**src/rtl/mem_pkg.sv**
```systemverilog
// rtl/mem_pkg.sv - shared types and constants for the block data memory
//
// Purpose: state/op enums, default geometry and counter width shared by
//          block_data_memory, mem_latency_counter and the cache controller.
// Ports:   none (package).
package mem_pkg;

  localparam int ADDR_W_DEF  = 6;
  localparam int DATA_W_DEF  = 32;
  localparam int BLOCK_BYTES = 4;
  localparam int CNT_W       = 4;

  typedef enum logic [1:0] {
    IDLE = 2'd0,
    BUSY = 2'd1,
    DONE = 2'd2
  } state_e;

  typedef enum logic {
    OP_READ  = 1'b0,
    OP_WRITE = 1'b1
  } op_e;

endpackage

```
**src/rtl/mem_latency_counter.sv**
```systemverilog
// rtl/mem_latency_counter.sv - load/decrement latency counter with zero flag
//
// Purpose: counts down the service latency of a memory transaction.
// Ports:   clk_i   - clock, rising edge
//          rst_ni  - asynchronous active-low reset
//          load_i  - load LATENCY-1 (has priority over dec_i)
//          dec_i   - decrement request, saturates at 0
//          zero_o  - counter currently equals 0
module mem_latency_counter
  import mem_pkg::*;
#(
  parameter int LATENCY = 5
) (
  input  logic clk_i,
  input  logic rst_ni,
  input  logic load_i,
  input  logic dec_i,
  output logic zero_o
);

  localparam logic [CNT_W-1:0] LOAD_VAL = CNT_W'(LATENCY - 1);

  logic [CNT_W-1:0] count_q;
  logic [CNT_W-1:0] count_d;

  // Decrement stops at zero, so the counter never wraps.
  always_comb begin
    count_d = count_q;
    if (load_i) begin
      count_d = LOAD_VAL;
    end else if (dec_i && (count_q != '0)) begin
      count_d = count_q - 1'b1;
    end
  end

  always_ff @(posedge clk_i or negedge rst_ni) begin
    if (!rst_ni) begin
      count_q <= '0;
    end else begin
      count_q <= count_d;
    end
  end

  assign zero_o = (count_q == '0);

endmodule

```
**src/rtl/block_data_memory.sv**
```systemverilog
// rtl/block_data_memory.sv - slow block backing store behind the cache controller
//
// Purpose: DEPTH x DATA_W block memory with a fixed LATENCY-cycle service
//          time and a BUSYWAIT handshake. LATENCY legal range is 1..15.
// Ports:   CLK       - clock, rising edge
//          RESET_N   - asynchronous active-low reset (clears every block)
//          READ      - read request level
//          WRITE     - write request level
//          ADDRESS   - block address
//          WRITEDATA - block to store
//          READDATA  - last block read, registered
//          BUSYWAIT  - request pending or in service
module block_data_memory
  import mem_pkg::*;
#(
  parameter int ADDR_W  = ADDR_W_DEF,
  parameter int DATA_W  = DATA_W_DEF,
  parameter int LATENCY = 5
) (
  input  logic              CLK,
  input  logic              RESET_N,
  input  logic              READ,
  input  logic              WRITE,
  input  logic [ADDR_W-1:0] ADDRESS,
  input  logic [DATA_W-1:0] WRITEDATA,
  output logic [DATA_W-1:0] READDATA,
  output logic              BUSYWAIT
);

  localparam int DEPTH = 2 ** ADDR_W;

  state_e            state_q;
  op_e               op_q;
  logic [ADDR_W-1:0] addr_q;
  logic [DATA_W-1:0] data_q;
  logic [DATA_W-1:0] rdata_q;
  logic [DATA_W-1:0] mem_q [DEPTH];

  logic valid_req;
  logic accept;
  logic cnt_zero;

  // Both strobes high is illegal and treated as no request at all.
  assign valid_req = READ ^ WRITE;
  assign accept    = (state_q == IDLE) && valid_req;

  mem_latency_counter #(
    .LATENCY(LATENCY)
  ) u_lat_cnt (
    .clk_i (CLK),
    .rst_ni(RESET_N),
    .load_i(accept),
    .dec_i (state_q == BUSY),
    .zero_o(cnt_zero)
  );

  // In IDLE busywait follows the request combinationally so the requester
  // stalls in the same cycle it asks; held low while in reset.
  assign BUSYWAIT = RESET_N && ((state_q == BUSY) || accept);
  assign READDATA = rdata_q;

  always_ff @(posedge CLK or negedge RESET_N) begin
    if (!RESET_N) begin
      state_q <= IDLE;
      op_q    <= OP_READ;
      addr_q  <= '0;
      data_q  <= '0;
      rdata_q <= '0;
      for (int i = 0; i < DEPTH; i++) begin
        mem_q[i] <= '0;
      end
    end else begin
      case (state_q)
        IDLE: begin
          // Request is captured here; later ADDRESS/WRITEDATA changes are ignored.
          if (valid_req) begin
            op_q    <= WRITE ? OP_WRITE : OP_READ;
            addr_q  <= ADDRESS;
            data_q  <= WRITEDATA;
            state_q <= BUSY;
          end
        end
        BUSY: begin
          if (cnt_zero) begin
            if (op_q == OP_READ) begin
              rdata_q <= mem_q[addr_q];
            end else begin
              mem_q[addr_q] <= data_q;
            end
            state_q <= DONE;
          end
        end
        DONE: begin
          // One request-blind cycle lets the requester drop its strobe.
          state_q <= IDLE;
        end
        default: begin
          state_q <= IDLE;
        end
      endcase
    end
  end

endmodule

```
**config.mk**
```make
export PLATFORM = ihp-sg13g2
export DESIGN_NAME = block_data_memory
export DESIGN_NICKNAME = d
export VERILOG_FILES = /design/src/rtl/mem_pkg.sv /design/src/rtl/mem_latency_counter.sv /design/src/rtl/block_data_memory.sv
export SDC_FILE = /design/constraint.sdc
export NUM_CORES = 2
export LEC_CHECK = 0
export BUFFER_PORTS_ARGS = -buffer_cell sg13g2_buf_4
export CORE_MARGIN = 24
export CORE_UTILIZATION = 60
export DETAILED_ROUTE_END_ITERATION = 8
export GPL_TIMING_DRIVEN = 1
export HOLD_SLACK_MARGIN = 0.12
export PLACE_DENSITY = 0.83
export SLEW_MARGIN = 10
export SYNTH_ARGS = -nofsm -noshare
export SYNTH_HDL_FRONTEND = slang
export SYNTH_SLANG_ARGS = --single-unit
```
**constraint.sdc**
```tcl
create_clock -name CLK -period 2.15 [get_ports CLK]
set_clock_uncertainty 0.15 [all_clocks]
set_input_delay 0.5375 -clock CLK [delete_from_list [all_inputs] [get_ports CLK]]
set_output_delay 0.5375 -clock CLK [all_outputs]
set_load 0.005 [all_outputs]
```
-- Word level (Yosys, flattened, before mapping)
Cells that the tools add are included.
- $add $sub $neg: 1
- mux-type cells: 12
- reductions and logical operators: 13
- order comparisons: 2
- equal/unequal tests: 3
- bitwise operators: 3
- operators with widths (operator ; count):
    2048-bit bitwise mux ; 1
    32-bit binary-select mux with 6-bit select ; 1
    32-bit demux with 6-bit select ; 1
    32-bit two-way mux ; 3
    4-bit two-way mux ; 2
    7-bit >= comparator (second input constant) ; 1
    7-bit by 1-bit less-than comparator with 1-bit output (second input constant) ; 1
    6-bit NOT with 7-bit output ; 1
    3-bit AND reduction ; 2
    1-bit logical AND ; 4
    4-bit zero test ; 1
    2-bit two-way mux ; 2
    2-bit != test (second input constant) ; 2
    2-bit one-hot mux with 2 select lines ; 1
    2-bit AND reduction ; 2
    4-bit nonzero test ; 1
    4-bit by 1-bit subtractor with 4-bit output (second input constant) ; 1
    2-bit by 1-bit == test with 1-bit output (second input constant) ; 1
    2-bit zero test ; 1
    2-bit nonzero test ; 1
    1-bit logical OR ; 1
    1-bit two-way mux ; 1
    1-bit NOT ; 1
    1-bit bitwise XOR ; 1
- bits of input ports: 42
- word-level logic and storage cells: 104
- register bits after elaboration: 2125

-- Logic depth before layout (Yosys ltp)
- word-level depth: 6
- gate-level depth with buffers: 11
- gate-level depth less buffers: 6

-- By module
Synthesis repeated with hierarchy kept, for this count alone.
- cell total of the unflattened synthesis: 7187
- area, all modules: 184941.3 µm²
- by module, submodules not included (module ; area each (µm²) ; times used ; cells an instance ; seq. area each (µm²)):
    block_data_memory ; 184583.9 ; 1 ; 7165 ; 103905.2
    mem_latency_counter ; 357.4 ; 1 ; 22 ; 196.0

-- Worst setup path before layout
No wires, ideal clock.
- path kind: input to output
- from: input READ
- to: output BUSYWAIT
- arrival time: 1.193 ns
- setup slack: 0.269 ns
- stages on the path: 5
- cell sequence: xor2_1 -> nand2_1 -> buf_1 -> buf_1 -> a21oi_1
- word-level cells in the longest chain between the ends: 4
- RTL lines (element ; RTL line ; RTL):
    start: declaration ; block_data_memory.sv:22 ; input logic READ,
    1-bit bitwise XOR ; block_data_memory.sv:44 ; assign valid_req = READ ^ WRITE;
    1-bit logical AND ; block_data_memory.sv:45 ; assign accept = (state_q == IDLE) && valid_req;
    1-bit logical OR ; block_data_memory.sv:59 ; assign BUSYWAIT = RESET_N && ((state_q == BUSY) || accept);
    1-bit logical AND ; block_data_memory.sv:59 ;
    end: declaration ; block_data_memory.sv:27 ; output logic BUSYWAIT
No other way between the ends.

-- Worst setup path after layout
- from: register addr_q[5]
- to: register rdata_q[7], in the netlist READDATA[7]
- word-level cells in the longest chain between the ends: 4
- RTL lines (element ; RTL line ; RTL):
    start: declaration ; block_data_memory.sv:34 ; logic [ADDR_W-1:0] addr_q;
    start signal: assignment ; block_data_memory.sv:66 ; addr_q <= '0;
    start signal: assignment ; block_data_memory.sv:78 ; addr_q <= ADDRESS;
    6-bit NOT with 7-bit output (implied by the code) ; block_data_memory.sv:86 ; rdata_q <= mem_q[addr_q];
    32-bit binary-select mux with 6-bit select ; block_data_memory.sv:86 ;
    32-bit two-way mux (implied by the code) (2 in series) ; block_data_memory.sv:86 ;
    end signal: assignment ; block_data_memory.sv:86 ;
    end: declaration ; block_data_memory.sv:36 ; logic [DATA_W-1:0] rdata_q;
No other way between the ends. The select of a mux whose other input is x is not followed.
A chain may end at the register's enable or synchronous reset.

==> summary.json <==
{
  "clock_pin_slew_on_the_worst_setup_and_hold_paths_ps": 20,
  "drt.antenna.violating_nets": 0,
  "grtUsagemetal3": 0.262,
  "synth_flop_cell": "sg13g2_dfrbpq_1",
  "crit_fanout": 8,
  "min_period_ps": 2180,
  "worst-endpoint-required_ps": 2320,
  "dieArea_sq_um": 365000,
  "timing.final.setup_violations": 2,
  "cts_tree": "built",
  "clock_latency_ps": 480,
  "route.detailed.vias_per_inst": 8.29,
  "gr_overflow_total": 0,
  "layout_commonest_cell": "sg13g2_mux2_1",
  "layout.nets": 8716,
  "largest_stage_delay_worst_path_ps": 370,
  "global_route.usage.total": 0.162,
  "cts_htree_levels": 6,
  "syn-mean-instance-area_sq_um": 25.8,
  "power.static_leakage_nw": 8070,
  "clock-sinks": 2125,
  "drive_above_1_share": 0.164,
  "drt-pass1-iter-count": 5,
  "timing.final.crit_share": 1.01,
  "ctsRootBufferMaster": "sg13g2_buf_16",
  "top_usage_layer": "Metal2",
  "worst_pin_slew_ps": 578,
  "metal2_usage": 0.372,
  "cts_made_buffers": 347,
  "pre_cts_slack_ps": -157,
  "start_util": 0.605,
  "violations": "fanout limit, setup timing",
  "peakVddDrop_v": 0.0138,
  "die-height_microns": 604,
  "synth_area_leaders": "sg13g2_dfrbpq_1 56%, sg13g2_mux2_1 24%, sg13g2_mux4_1 3.3%, sg13g2_buf_16 3.0%, sg13g2_a22oi_1 2.2%",
  "grt_antenna_before_repair": 4,
  "synth_top_cell_by_area": "sg13g2_dfrbpq_1",
  "timing.final.hold_violations": 0,
  "tap_count": 0,
  "cp.buffers_inverters": 3,
  "count_of_state_elements_after_synthesis": 2125,
  "clockBufferDepth": 4,
  "criticalPathCategory": "reg2reg",
  "initialDrtViolationCount": 7061,
  "worst_slack_ps": -27.3,
  "port_buffers": 74,
  "drc_errors": 0,
  "fmax_mhz": 459,
  "worst-endpoint-arrival_ps": 2350,
  "synth_top_area_frac": 0.561,
  "worst_path_max_delay_cell": "sg13g2_dfrbpq_1",
  "antenna-diode-count": 0,
  "max_cap_viol_count": 0,
  "power_per_cell_area_nw_per_um2": 619,
  "post_synthesis_cells": 7181,
  "ys.warnings.count": 1,
  "global_route.usage.metal4": 0.0203,
  "timing.critical_path.to_type": "flop",
  "grt_pass1_vias": 72400,
  "die_x_microns": 604,
  "syn_std_cell_area_sq_um": 185000,
  "via_count": 72100,
  "timing.critical_path.cells": "nand3b_1 > buf_8 > nor2_1 > a22oi_1 > buf_4 > o21ai_1 > buf_2 > nor2_2 > a22oi_1",
  "pin_count_of_the_biggest_net_entering_global_routing": 17,
  "report.final.slew_viol_count": 0,
  "synth_cell_type_count": 38,
  "p_total_w": 0.130,
  "core_area_sq_um": 307000,
  "outcome": "finished, violations left",
  "hpwlAfterDp_microns": 345000,
  "synth-seq-area-share": 0.561,
  "drv_fanout": 1,
  "grt_pass1_wl_microns": 664000,
  "placement_rows": 146,
  "place_congestion": 0.536,
  "crit_path_frequent_cell": "sg13g2_a22oi_1",
  "wirelength_microns": 474000,
  "synth_nets": 7223,
  "drt-wirelength-per-cell_microns": 54.4,
  "worstSetupStartpointType": "flop",
  "ioPinCount": 75,
  "hold_path.class": "reg2reg",
  "cp_top_family": "simple AND/OR/NAND/NOR gates",
  "most-common-layout-cells": "2408 x sg13g2_mux2_1, 2121 x sg13g2_dfrbpq_1, 1029 x sg13g2_buf_1, 390 x sg13g2_buf_16, 380 x sg13g2_a22oi_1",
  "area_growth_syn_to_layout_pct": 13.5,
  "relSlewSlack": 0.769
}
-- path summary, 6_finish.rpt --
path,start,to,slack [ps],cells after the start
setup / recovery,addr_q[5],READDATA[7],-30,9
hold / removal,mem_q[1927],mem_q[1927],160,1
setup reg to reg,addr_q[5],READDATA[7],-30,9
hold reg to reg,mem_q[1927],mem_q[1927],160,1
max in group asynchronous,RESET_N,mem_q[1229],660,7
min in group asynchronous,RESET_N,mem_q[893],300,2
-- flip-flops by register name (all words and copies together) (netlist names) --
register,flops
READDATA,32
addr_q,6
data_q,32
mem_q,2048
op_q,1
state_q,2
u_lat_cnt.count_q,4
-- stage by stage --
stage	cell area [sq um]	setup TNS, ps	util	std cells	hold slack (ps)
6_report	210000	-37.5	0.686	8703	164
5_1_grt	210000	-10.3	0.686	8703	151
4_1_cts	210000	0	0.685	8689	164
3_5_place_dp	192000	-318	0.627	8271	157
3_3_place_gp	192000	-196	0.627	8269	156
2_1_floorplan	185000	0	-	7181	132
-- power breakdown --
part | internal [W] | switching, W | total (W)
clock | 0.0255 | 0.0126 | 0.0381
sequential | 0.0590 | 0.00250 | 0.0615
combinational | 0.0126 | 0.0180 | 0.0306
-- layout make-up --
type	count	area, sq um
Sequential cell	2125	104000
Fill cell	11400	96300
Inverter	52	287
Multi-Input combinational cell	4135	66200
Clock buffer	378	17100
Timing Repair Buffer	2013	22700
-- metal layers --
| metal | share of wire | wire (microns) |
|---|---|---|
| Metal3 | 0.44 | 210000 |
| Metal2 | 0.45 | 215000 |
| Metal5 | 0.012 | 5600 |
| Metal4 | 0.090 | 42700 |
-- Yosys cell counts (10+ instances only) --
cell,instances
sg13g2_mux2_1,2408
sg13g2_dfrbpq_1,2125
sg13g2_a22oi_1,380
sg13g2_buf_1,293
sg13g2_o21ai_1,186
sg13g2_a221oi_1,182
sg13g2_buf_8,170
sg13g2_mux4_1,160
sg13g2_buf_2,155
sg13g2_a21oi_1,146
sg13g2_buf_4,130
sg13g2_buf_16,121
sg13g2_nor2_1,100
sg13g2_nand2_1,78
sg13g2_nand3_1,76
sg13g2_and2_1,54
sg13g2_a21o_1,52
sg13g2_inv_1,51
sg13g2_nor2b_1,46
sg13g2_nor2_2,44
sg13g2_nand2b_1,39
sg13g2_nand2_2,36
sg13g2_and4_1,33
sg13g2_nand4_1,20
sg13g2_nor3_1,19
sg13g2_and3_1,17
sg13g2_nand3b_1,17
sg13g2_nor4_1,15
sg13g2_or2_1,10
-- cells by family after synthesis --
| group | synth area share |
|---|---|
| xor+xnor | 0.0000783 |
| compound gates | 0.0563 |
| mux | 0.268 |
| simple gates | 0.0318 |
| buf+inv | 0.0820 |
| flops | 0.561 |
-- repair_timing --
item                                    4_1_cts  5_1_grt
gates resized for setup                      12       31
endpoints found under the setup margin       66      117
pin swaps                                     5       15
setup buffers                                 1       15
endpoints found under the hold margin        37        0
hold buffers                                 39        0
(Power assumes the default switching activity.)
